===== src/rtl/fetch_unit.sv =====
// Instruction fetch stage: drives PC load controls, issues in-order memory requests under
// credit gating, tags responses with their fetch address and buffers them for decode.
module fetch_unit #(
    parameter int WIDTH_P      = 32,
    parameter int FIFO_DEPTH_P = 2
) (
    input  logic               clk_i,
    input  logic               rst_n_i,
    input  logic [WIDTH_P-1:0] pc_q_i,
    output logic               pc_load_o,
    output logic [WIDTH_P-1:0] pc_load_val_o,
    input  logic               redirect_i,
    input  logic [WIDTH_P-1:0] redirect_pc_i,
    output logic               imem_req_o,
    output logic [WIDTH_P-1:0] imem_addr_o,
    input  logic               imem_gnt_i,
    input  logic               imem_rvalid_i,
    input  logic [31:0]        imem_rdata_i,
    output logic               instr_valid_o,
    input  logic               instr_ready_i,
    output logic [31:0]        instr_o,
    output logic [WIDTH_P-1:0] instr_pc_o
);
    localparam int AW = $clog2(FIFO_DEPTH_P);
    localparam int CW = AW + 1;
    localparam logic [CW-1:0] DEPTH_C = CW'(FIFO_DEPTH_P);

    // outstanding_q counts every request in flight, including those marked for discard
    logic [CW-1:0]      outstanding_q;
    logic [CW-1:0]      discard_q;
    logic [CW-1:0]      fifo_cnt_q;
    logic [AW-1:0]      pend_wr_q;
    logic [AW-1:0]      pend_rd_q;
    logic [AW-1:0]      fifo_wr_q;
    logic [AW-1:0]      fifo_rd_q;
    logic [WIDTH_P-1:0] pend_addr_q  [FIFO_DEPTH_P];
    logic [WIDTH_P-1:0] fifo_pc_q    [FIFO_DEPTH_P];
    logic [31:0]        fifo_instr_q [FIFO_DEPTH_P];

    logic          redirect;
    logic          issue;
    logic          drop;
    logic          accept;
    logic          pop;
    logic [CW-1:0] credits;

    assign redirect      = redirect_i && rst_n_i;
    assign instr_valid_o = (fifo_cnt_q != '0);
    assign pop           = instr_valid_o && instr_ready_i && !redirect;

    // An entry leaving the buffer this cycle frees its credit immediately, so a
    // two-entry buffer sustains one instruction per cycle at single-cycle latency.
    assign credits    = outstanding_q + fifo_cnt_q - CW'(pop);
    assign imem_req_o = rst_n_i && !redirect && (credits < DEPTH_C);
    assign imem_addr_o = pc_q_i;
    assign issue      = imem_req_o && imem_gnt_i;

    assign drop   = imem_rvalid_i && (redirect || (discard_q != '0));
    assign accept = imem_rvalid_i && !drop;

    assign pc_load_o     = !issue;
    assign pc_load_val_o = redirect ? (redirect_pc_i & ~WIDTH_P'(3)) : pc_q_i;

    assign instr_o    = fifo_instr_q[fifo_rd_q];
    assign instr_pc_o = fifo_pc_q[fifo_rd_q];

    always_ff @(posedge clk_i or negedge rst_n_i) begin
        if (!rst_n_i) begin
            outstanding_q <= '0;
            discard_q     <= '0;
            fifo_cnt_q    <= '0;
            pend_wr_q     <= '0;
            pend_rd_q     <= '0;
            fifo_wr_q     <= '0;
            fifo_rd_q     <= '0;
            for (int i = 0; i < FIFO_DEPTH_P; i++) begin
                pend_addr_q[i]  <= '0;
                fifo_pc_q[i]    <= '0;
                fifo_instr_q[i] <= '0;
            end
        end else begin
            outstanding_q <= outstanding_q + CW'(issue) - CW'(imem_rvalid_i);
            if (redirect) begin
                // everything still in flight is stale, including a response arriving now
                discard_q  <= outstanding_q - CW'(imem_rvalid_i);
                fifo_cnt_q <= '0;
                pend_wr_q  <= '0;
                pend_rd_q  <= '0;
                fifo_wr_q  <= '0;
                fifo_rd_q  <= '0;
            end else begin
                if (drop) begin
                    discard_q <= discard_q - 1'b1;
                end
                if (issue) begin
                    pend_addr_q[pend_wr_q] <= pc_q_i;
                    pend_wr_q              <= pend_wr_q + 1'b1;
                end
                if (accept) begin
                    fifo_pc_q[fifo_wr_q]    <= pend_addr_q[pend_rd_q];
                    fifo_instr_q[fifo_wr_q] <= imem_rdata_i;
                    fifo_wr_q               <= fifo_wr_q + 1'b1;
                    pend_rd_q               <= pend_rd_q + 1'b1;
                end
                if (pop) begin
                    fifo_rd_q <= fifo_rd_q + 1'b1;
                end
                fifo_cnt_q <= fifo_cnt_q + CW'(accept) - CW'(pop);
            end
        end
    end

    no_push_when_full: assert property (@(posedge clk_i) disable iff (!rst_n_i)
        !(accept && (fifo_cnt_q == DEPTH_C)));

endmodule


===== config.mk =====
export PLATFORM = ihp-sg13g2
export DESIGN_NAME = fetch_unit
export DESIGN_NICKNAME = d
export VERILOG_FILES = /design/src/rtl/fetch_unit.sv
export SDC_FILE = /design/constraint.sdc
export NUM_CORES = 1
export LEC_CHECK = 0
export BUFFER_PORTS_ARGS = -buffer_cell sg13g2_buf_2
export CAP_MARGIN = 40
export CORE_UTILIZATION = 45
export DETAILED_ROUTE_END_ITERATION = 10
export MAX_ROUTING_LAYER = Metal4
export PLACE_DENSITY = 0.67
export SLEW_MARGIN = 20
export SYNTH_ARGS = -nofsm -noshare
export SYNTH_HDL_FRONTEND = slang
export SYNTH_SLANG_ARGS = --single-unit

===== constraint.sdc =====
create_clock -name clk_i -period 1.84 [get_ports clk_i]
set_clock_uncertainty 0.2 [all_clocks]
set_input_delay 0.092 -clock clk_i [delete_from_list [all_inputs] [get_ports clk_i]]
set_output_delay 0.092 -clock clk_i [all_outputs]
set_load 0.01 [all_outputs]

==> Word-level counts from Yosys, hierarchy flattened <==
Cells that the tools add are included.
{ "totals": {"ramBits": 0, "mem_bits_ro": 0, "inputBits": 102, "ff_bits": 202, "memories": 0, "latch_bits": 0} }
{ "classes": {"n_bitwise": 5, "n_mul": 0, "n_lt_le_gt_ge": 7, "n_eq_ne": 0, "n_mux": 28, "n_shift": 0, "n_addsub": 12, "reduce_logical": 22, "div": 0} }
{ "op_table": {"columns": ["cell", "n"], "rows": [
  ["$mux 32", 12],
  ["$bwmux 64", 3],
  ["$demux 32 s1", 2],
  ["$reduce_bool 2->1", 6],
  ["$logic_and 1x1->1", 10],
  ["$ge 2x2->1 const B", 4],
  ["$mux 1", 8],
  ["$not 1->2", 4],
  ["$sub 2x1->2", 4],
  ["$mux 2", 3],
  ["$add 1x1->1 const B", 4],
  ["$add 2x1->2", 2],
  ["$lt 2x1->1 const B", 2],
  ["$reduce_and 2->1", 2],
  ["$logic_not 1->1", 3],
  ["$add 2x2->2", 1],
  ["$lt 2x2->1 const B", 1],
  ["$sub 2x1->2 const B", 1],
  ["$logic_or 1x1->1", 1],
  ["$not 1->1", 1]
]} }

==> Longest topological paths before layout <==
Gate-level depths: netlist of run 1.
{ "logic_depth": {"word_depth": 9, "ltp_mapped": 10, "mapped_depth_nobuf": 5} }

==> Worst setup path before layout of run 1 <==
No wires, ideal clock.
{ "synth_path": {"path_type": "register to register", "from": "reg outstanding_q[0]", "to": "reg pend_addr_q[10] in the netlist's numbering", "path_slack_ns": 0.302, "setup_time_ns": 0.117, "n_path_buf": 5, "t_required_ns": 1.523, "arrival_ns": 1.221, "stages_incl_launch_ff": 11, "synth_period_minus_slack_ns": 1.538, "cell_sequence": "dfrbpq_1 buf_16 o21ai_1 and3_1 buf_8 nor3_2 buf_8 mux2_2 buf_8 buf_16 mux2_1"} }
{ "synth_between": {"elab_chain_len": 6} }
{ "synth_rtl": {"columns": ["item", "line", "source"], "rows": [
  ["start: declaration", "29", "logic [CW-1:0] outstanding_q;"],
  ["start signal: assignment", "82", "outstanding_q <= outstanding_q + CW'(issue) - CW'(imem_rvalid_i);"],
  ["$add 2x2->2", "53", "assign credits = outstanding_q + fifo_cnt_q - CW'(pop);"],
  ["$sub 2x1->2", "53", null],
  ["$lt 2x2->1", "54", "assign imem_req_o = rst_n_i && !redirect && (credits < DEPTH_C);"],
  ["$logic_and 1x1->1", "54", null],
  ["$logic_and 1x1->1", "56", "assign issue = imem_req_o && imem_gnt_i;"],
  ["$reduce_and 2->1 (no line)", null, null],
  ["end signal: indexed assignment", "96", "pend_addr_q[pend_wr_q] <= pc_q_i;"],
  ["end: declaration", "36", "logic [WIDTH_P-1:0] pend_addr_q [FIFO_DEPTH_P];"]
]} }
Every way passes these cells.
A chain may end at the register's enable or synchronous reset.

==> Worst setup path after layout of run 1 <==
{ "layout_path": {"from": "reg fifo_cnt_q[0]", "to": "reg pend_addr_q[6] in the netlist's numbering"} }
{ "layout_between": {"elab_chain_len": 8, "word_cells_on_any_way": 9} }
{ "layout_rtl": {"columns": ["item", "line", "source"], "rows": [
  ["start: declaration", "31", "logic [CW-1:0] fifo_cnt_q;"],
  ["start signal: assignment", "108", "fifo_cnt_q <= fifo_cnt_q + CW'(accept) - CW'(pop);"],
  ["branches (longest 3 deep; another with $add 2x2->2)", null, null],
  ["$sub 2x1->2 (*)", "53", null],
  ["$lt 2x2->1 (*)", "54", null],
  ["$logic_and 1x1->1 (*)", "54", null],
  ["$logic_and 1x1->1 (*)", "56", null],
  ["$reduce_and 2->1 (no line) (*)", null, null]
]} }
Every way passes the cells marked *.

==> results by group, run 1 <==
Routing
  • Remaining DRCs: 0
  • Post-Route WL: between 30 and 40 mm
  • Via count: about 6.8k
  • Drt first pass iters: 4
  • Iter 0 DRT Violations: 279
  • Remaining antenna violation count after routing: 0
  • Avg WL per Cell: 28.8 um
  • Vias per inst: between 5 and 6

Place
  • Hpwl dp: 25.5 mm
  • Port Buf Inserts: 230
  • GP Congestion: slightly below 0.7

Global route
  • Initial antenna violation count: 0
  • Largest net degree at the start of global routing: 9
  • All-Layer GR Usage: between 10 and 15%
  • Vias in the first global route: roughly 7.5k
  • Global route overflow: 0
  • Global-route wire length before repair: 52.0 mm

Setup path
  • Worst setup path category: flop to flop
  • R2R depth: 8
  • Critical path data arrival time: 1.69 ns
  • Critical path data required time: 1.82 ns
  • Worst setup SP type: flop
  • Worst-path maximum fanout: 8
  • R2R Path Start: fifo_cnt_q[0]
  • RR Endpoint: pend_addr_q[6]
  • R2R Setup Slk: 0.12 ns
  • Crit. End Element: flop

Clock tree
  • Clock Path Buffers: 3
  • H-Tree Depth: 2
  • CTS tree: built
  • Clock-pin slew on the worst setup and hold paths: 0.03 ns
  • Clock Sinks: 202
  • Clock root buffer: buf_8
  • CTS buffer count: 31
  • Clock Latency Late Sink: 0.30 ns

Power
  • Combinational Power Share: 26.5%
  • Sw frac: between 20% and 30%
  • Cell Int Power: around 14 mW
  • Clock network fraction of total power: 20.7%
  • Share of power burned in registers: 52.9%
  • Pwr Total: between 15 and 20 mW
  • Psw: approximately 4 mW
  • Pleak: 1230 nW
  • PwrDens: 813 nW/um^2
  • VDD IR max: 0.00918 V

Die
  • Die width: approximately 230 um
  • Die area: between 50000 and 60000 um^2
  • Row cnt: 52
  • Ports: 233
  • Die H: 234 um
  • CORE AREA: 39000 um^2
  • Initial Util: a little under half
  • Tapcell count: 0

Timing
  • Hold Violations, Final: 0
  • RSZ-0062 raised after global routing: false
  • Total Neg Setup Slack: 0 ns
  • Max Freq: 0.583 GHz
  • Least-Margin Pin Slew: about 0.4 ns
  • Period utilization: between 90 and 100%
  • Setup Viol. Count Final: 0
  • Final Max Slew Viols: 0
  • Tmin final: 1.72 ns
  • Pins over their fanout limit: 0
  • Worst slew margin: between 80% and 90%

Logic synthesis
  • Register bit total from synthesis: 202
  • Net count after synthesis: 911
  • Yosys warning count: 1
  • Ys flop type: dfrbpq_1
  • Synthesized area: 17800 um^2
  • Post-synthesis cell type count: 31
  • Syn Inst Count: 809
  • Sequential fraction of the synthesis area: between 50% and 60%
  • Mean Syn Cell Area: 22.0 um^2

Run
  • # Max-Cap Violations: 0

Layout
  • Most frequent cells in the layout: buf_2 (240), mux2_1 (222), dfrbpq_1 (202)
  • Syn-to-layout area delta: 25.3%
  • Fraction of layout cells with a size suffix above 1: 25.4%
  • Fillers: 1973
  • NumNets Final: 1269
  • N_diodes: 0
  • Post-Route Utilization: 57.1%
  • Most common cell after layout, fill and taps aside: buf_2

Min path
  • Critical hold path startpoint: rst_n_i
  • Hold Path Class: input pin to flop
  • Hold depth: 4
  • End of the worst hold path: discard_q[0]

Status
  • Status: finished, final reports clean
## power by group through the flow
stage | registers (mW) | clock network (mW) | logic [mW]
2_1_floorplan | 9.37 | 0 | 3.25
6_report | 9.57 | 3.74 | 4.79
5_1_grt | 9.75 | 3.93 | 5.29
3_3_place_gp | 9.60 | 0 | 4.67
3_5_place_dp | 9.64 | 0 | 4.71
4_1_cts | 9.59 | 3.77 | 4.85
## stage by stage
step / hold slack [ns] / instance area [um^2] / cells / worst slack (ns)
6_report: 0.0231 / 22200 / 1168 / 0.124
5_1_grt: 0.0581 / 22200 / 1168 / 0.000232
4_1_cts: 0.0168 / 22200 / 1167 / 0.0435
3_5_place_dp: 0.0762 / 19600 / 1062 / 0.128
3_3_place_gp: 0.0712 / 19600 / 1062 / 0.152
2_1_floorplan: -0.0110 / 17800 / 809 / 0.302
## state kept, by name (all words and copies together), names as in the netlist, 2 cells and up
name           count
discard_q          2
outstanding_q      2
pend_addr_q       64
fifo_instr_q      64
fifo_cnt_q         2
fifo_pc_q         64
## cells in the mapped netlist (4+ instances only)
cell type  instances  area share, %
mux2_2             4           0.45
xnor2_1            4           0.33
nor2_1            45            1.8
mux2_1           222             23
buf_1             54            2.2
a21oi_1           72            3.7
nor3_1             5           0.26
nand2_1           39            1.6
buf_16            10            2.6
buf_4              7           0.57
nor4_1             7           0.43
nand4_1            4           0.25
inv_1              9           0.28
dfrbpq_1         202             56
nor2b_1           33            1.7
buf_8              6           0.80
nand3_1            6           0.31
buf_2             16           0.82
o21ai_1           41            2.1
## layer usage
metal	vias up	wire, um	global-route usage (%)
Metal1	3664	-	-
Metal2	3101	17900	19.6
Metal3	65	15300	13.1
Metal4	0	434	0
Metal5	-	0	-
## kinds of logic (layout without fill, tap and decap cells)
kind of cell           after synthesis  after routing  share of synthesized area, %
flip-flops                         202            202                          55.7
multiplexers                       226            226                          23.1
AO/OA/AOI/OAI                      118            118                          6.11
buffers and inverters              102            461                          7.22
XOR/XNOR                             6              6                         0.490
AND/OR/NAND/NOR                    155            155                          7.34
## what timing repair did
action | in CTS | in global routing
gates resized for setup | 0 | 2
setup buffers | 0 | 1
endpoints found under the setup margin | 0 | 2
hold buffers | 71 | 0
hold endpoints to repair | 138 | 0
## how the worst max path moves through the flow
| stage | startpoint | endpoint | slack, ns | cells past startpoint |
|---|---|---|---|---|
| global route | fifo_cnt_q[0] | pend_addr_q[18] | 0.0002 | 7 |
| finish | fifo_cnt_q[0] | pend_addr_q[6] | 0.12 | 8 |
| detailed placement | rst_n_i | pend_addr_q[49] | 0.13 | 7 |
| floorplan | outstanding_q[0] | pend_addr_q[10] | 0.30 | 10 |
| global placement | rst_n_i | pend_addr_q[50] | 0.15 | 7 |
| CTS | fifo_cnt_q[0] | imem_req_o | 0.04 | 7 |
## worst max-delay path, stage by stage (launching register included)
cell      delay [ns]
dfrbpq_1        0.23
o21ai_1         0.14
and3_1          0.20
nor3_2          0.06
buf_1           0.09
mux2_2          0.22
buf_4           0.15
buf_4           0.13
mux2_1          0.17
## cell type report
type / count / area [um^2] / share of cell area [%]
Inverter: 9 / 49.0 / 0.220
Multi-Input combinational cell: 505 / 6580 / 29.6
Sequential cell: 202 / 9900 / 44.5
Timing Repair Buffer: 418 / 4290 / 19.3
Clock buffer: 34 / 1430 / 6.44
No activity file was read; power rests on OpenSTA's default activity.
==> run 2, diff against run 1 <==
--- a/config.mk
+++ b/config.mk
@@ -10,7 +10,7 @@
 export CORE_UTILIZATION = 45
 export DETAILED_ROUTE_END_ITERATION = 10
 export MAX_ROUTING_LAYER = Metal4
-export PLACE_DENSITY = 0.67
+export PLACE_DENSITY_LB_ADDON = 0.05
 export SLEW_MARGIN = 20
 export SYNTH_ARGS = -nofsm -noshare
 export SYNTH_HDL_FRONTEND = slang
==> run 2 against run 1 <==
Global-route usage increased by 0.17 points. Die area unchanged. Maximum frequency decreased by 3.0%. Sequential cell count unchanged. Worst hold slack gained 0.0041 ns. Register-to-register slack better by 0.02 ns. Largest cell class unchanged. Critical endpoint is now outstanding_q[1]. Clock power is essentially flat. Sequential power about the same. Combinational power shrank 1%. Critical path type is now input pin to flop. Non-clock buffer count increased by 14. First-iteration DRC count is 11% higher. Largest power group unchanged.
==> results by group, run 2 (synthesis gave the netlist of run 1 again) <==
Status
  • Status: finished, final reports clean (unchanged)

Global route
  • Global route overflow: 0 (unchanged)
  • Largest net degree at the start of global routing: 9 (unchanged)
  • All-Layer GR Usage: 11.3% (was 11.1%)
  • Global-route wire length before repair: 52.8 mm (was 52.0 mm)
  • Vias in the first global route: 7646 (was 7535)
  • Initial antenna violation count: 0 (unchanged)

Setup path
  • Critical path data arrival time: 1.70 ns (was 1.69 ns)
  • Crit. End Element: flop (unchanged)
  • Crit-path cells: dlygate4sd3_1 -> buf_2 -> nor3_1 -> dlygate4sd3_1 -> a21oi_1 -> nor4_1 (was o21ai_1 -> and3_1 -> nor3_2 -> buf_1 -> mux2_2 -> buf_4 -> buf_4 -> mux2_1)
  • Worst setup path category: input pin to flop (was flop to flop)
  • Critical path data required time: 1.77 ns (was 1.82 ns)
  • Worst-path maximum fanout: 7 (was 8)
  • Crit path top cell by count: dlygate4sd3_1 (was buf_4)
  • CP peak stage delay: 0.50 ns (was 0.23 ns)
  • CP max-delay cell: dlygate4sd3_1 (was dfrbpq_1)
  • Worst setup SP type: input pin (was flop)

Timing
  • Worst slew margin: 83.8% (was 83.9%)
  • Pins over their fanout limit: 0 (unchanged)
  • WHS: 0.0272 ns (was 0.0231 ns)
  • Least-Margin Pin Slew: 0.407 ns (was 0.404 ns)
  • Period utilization: 96.1% (was 93.2%)
  • Tmin final: 1.77 ns (was 1.72 ns)
  • Max Freq: 0.566 GHz (was 0.583 GHz)
  • Setup Viol. Count Final: 0 (unchanged)
  • Hold Violations, Final: 0 (unchanged)
  • Worst Slack Setup Final: 0.0718 ns (was 0.124 ns)
  • Final Max Slew Viols: 0 (unchanged)

Die
  • Row cnt: 52 (unchanged)
  • Ports: 233 (unchanged)
  • Initial Util: 45.6% (unchanged)
  • Die width: 234 um (unchanged)
  • CORE AREA: 39000 um^2 (unchanged)
  • Die H: 234 um (unchanged)
  • Die area: 54600 um^2 (unchanged)
  • Tapcell count: 0 (unchanged)

Place
  • Placed Area: 19700 um^2 (was 19600 um^2)
  • Setup slack after placement: 0.0773 ns (was 0.128 ns)
  • Port Buf Inserts: 230 (unchanged)
  • GP Congestion: 0.717 (was 0.683)
  • Hpwl dp: 26.0 mm (was 25.5 mm)

Routing
  • Remaining DRCs: 0 (unchanged)
  • Iter 0 DRT Violations: 309 (was 279)
  • Metal2 WL: 18.5 mm (was 17.9 mm)
  • Avg WL per Cell: 28.8 um (about the same)
  • Drt first pass iters: 4 (unchanged)
  • DR WL Metal3: 15.3 mm (about the same)
  • Post-Route WL: 34.1 mm (was 33.6 mm)
  • Via count: 6810 (was 6830)
  • Metal4 wire len: 230 um (was 434 um)
  • Remaining antenna violation count after routing: 0 (unchanged)
  • Vias per inst: 5.76 (was 5.85)

Layout
  • Largest registers: fifo_instr_q (64), fifo_pc_q (64), pend_addr_q (64) (unchanged)
  • NumNets Final: 1283 (was 1269)
  • Fillers: 1963 (was 1973)
  • N_diodes: 0 (unchanged)
  • Most common cell after layout, fill and taps aside: buf_2 (unchanged)
  • Fraction of layout cells with a size suffix above 1: 25.3% (was 25.4%)
  • Most frequent cells in the layout: buf_2 (247), mux2_1 (222), dfrbpq_1 (202) (was buf_2 (240), mux2_1 (222), dfrbpq_1 (202))
  • Post-Layout Inst Area: 22300 um^2 (was 22200 um^2)
  • Syn-to-layout area delta: 25.6% (was 25.3%)

Clock tree
  • Clock root buffer: buf_8 (unchanged)
  • CTS buffer count: 31 (unchanged)
  • Clock-pin slew on the worst setup and hold paths: 0.03 ns (about the same)
  • Clock Path Buffers: 3 (unchanged)
  • Clock Latency Late Sink: 0.30 ns (about the same)
  • H-Tree Depth: 2 (unchanged)
  • Clock Sinks: 202 (unchanged)
  • CTS tree: built (unchanged)
  • PostCTS Resize Cnt: 0 (unchanged)

Power
  • Combinational Power Share: 26.3% (was 26.5%)
  • PwrDens: 808 nW/um^2 (was 813 nW/um^2)
  • Clock network fraction of total power: 20.7% (about the same)
  • Cell Int Power: 14.0 mW (about the same)
  • Pleak: 1230 nW (about the same)
  • Psw: 4.00 mW (was 4.05 mW)
  • VDD IR max: 0.00896 V (was 0.00918 V)
  • Pwr Total: 18.0 mW (was 18.1 mW)
  • Share of power burned in registers: 53.0% (was 52.9%)
  • Sw frac: 22.2% (was 22.4%)

Min path
  • Hold Path Class: input pin to flop (unchanged)

Run
  • # Max-Cap Violations: 0 (unchanged)
run 2: cell types whose count changed in the layout (fill, tap and decap cells not counted), sizes merged:
cell	before	now
buf	381	395
run 2: repair_timing:
item | CTS | global route
setup endpoints to repair | 0 | 42
setup buffers | 0 | 6
hold buffers | 71 | 0
endpoints found under the hold margin | 135 | 0
run 2: power groups by stage:
stage | sequential, mW | clock (mW) | combinational, mW
finish | 9.57 | 3.73 | 4.74
CTS | 9.59 | 3.77 | 4.83
floorplan | 9.37 | 0 | 3.25
global route | 9.75 | 3.93 | 5.26
global placement | 9.61 | 0 | 4.66
detailed placement | 9.63 | 0 | 4.70
run 2: area by class of cell:
cell class | count | area (um^2) | area share, %
multi-input combinational | 505 | 6580 | 29.5
inverter | 9 | 49.0 | 0.220
clock buffer | 34 | 1430 | 6.43
sequential | 202 | 9900 | 44.4
timing repair buffer | 432 | 4350 | 19.5
run 2: critical path, delay by kind of cell:
family	cells	cell delay (ns)
buffers and inverters	3	0.97
and+or+nand+nor	2	0.56
AOI/OAI and AO/OA	1	0.07
run 2: through the flow:
step	TNS (ns)	cells	utilization (%)
3_3_place_gp	0	1071	50.5
3_5_place_dp	0	1071	50.5
6_report	0	1182	57.3
5_1_grt	-0.00378	1182	57.3
4_1_cts	0	1176	57.1
2_1_floorplan	0	809	-
run 2: worst paths after layout:
| check | slack [ns] | depth (start not counted) | startpoint | end |
|---|---|---|---|---|
| setup / recovery | 0.07 | 6 | redirect_i | outstanding_q[1] |
| hold / removal | 0.03 | 4 | rst_n_i | discard_q[1] |
| setup reg to reg | 0.14 | 7 | fifo_cnt_q[0] | pend_addr_q[12] |
| hold reg to reg | 0.08 | 2 | fifo_pc_q[8] | fifo_pc_q[8] |
| max in group asynchronous | 0.56 | 6 | rst_n_i | fifo_wr_q |
| min in group asynchronous | 0.08 | 2 | rst_n_i | outstanding_q[1] |
run 2: routing by layer:
metal,share of wire (%),global-route usage (%)
Metal2,54,19.9
Metal3,45,13.3
Metal4,0.68,0
Metal5,0,-
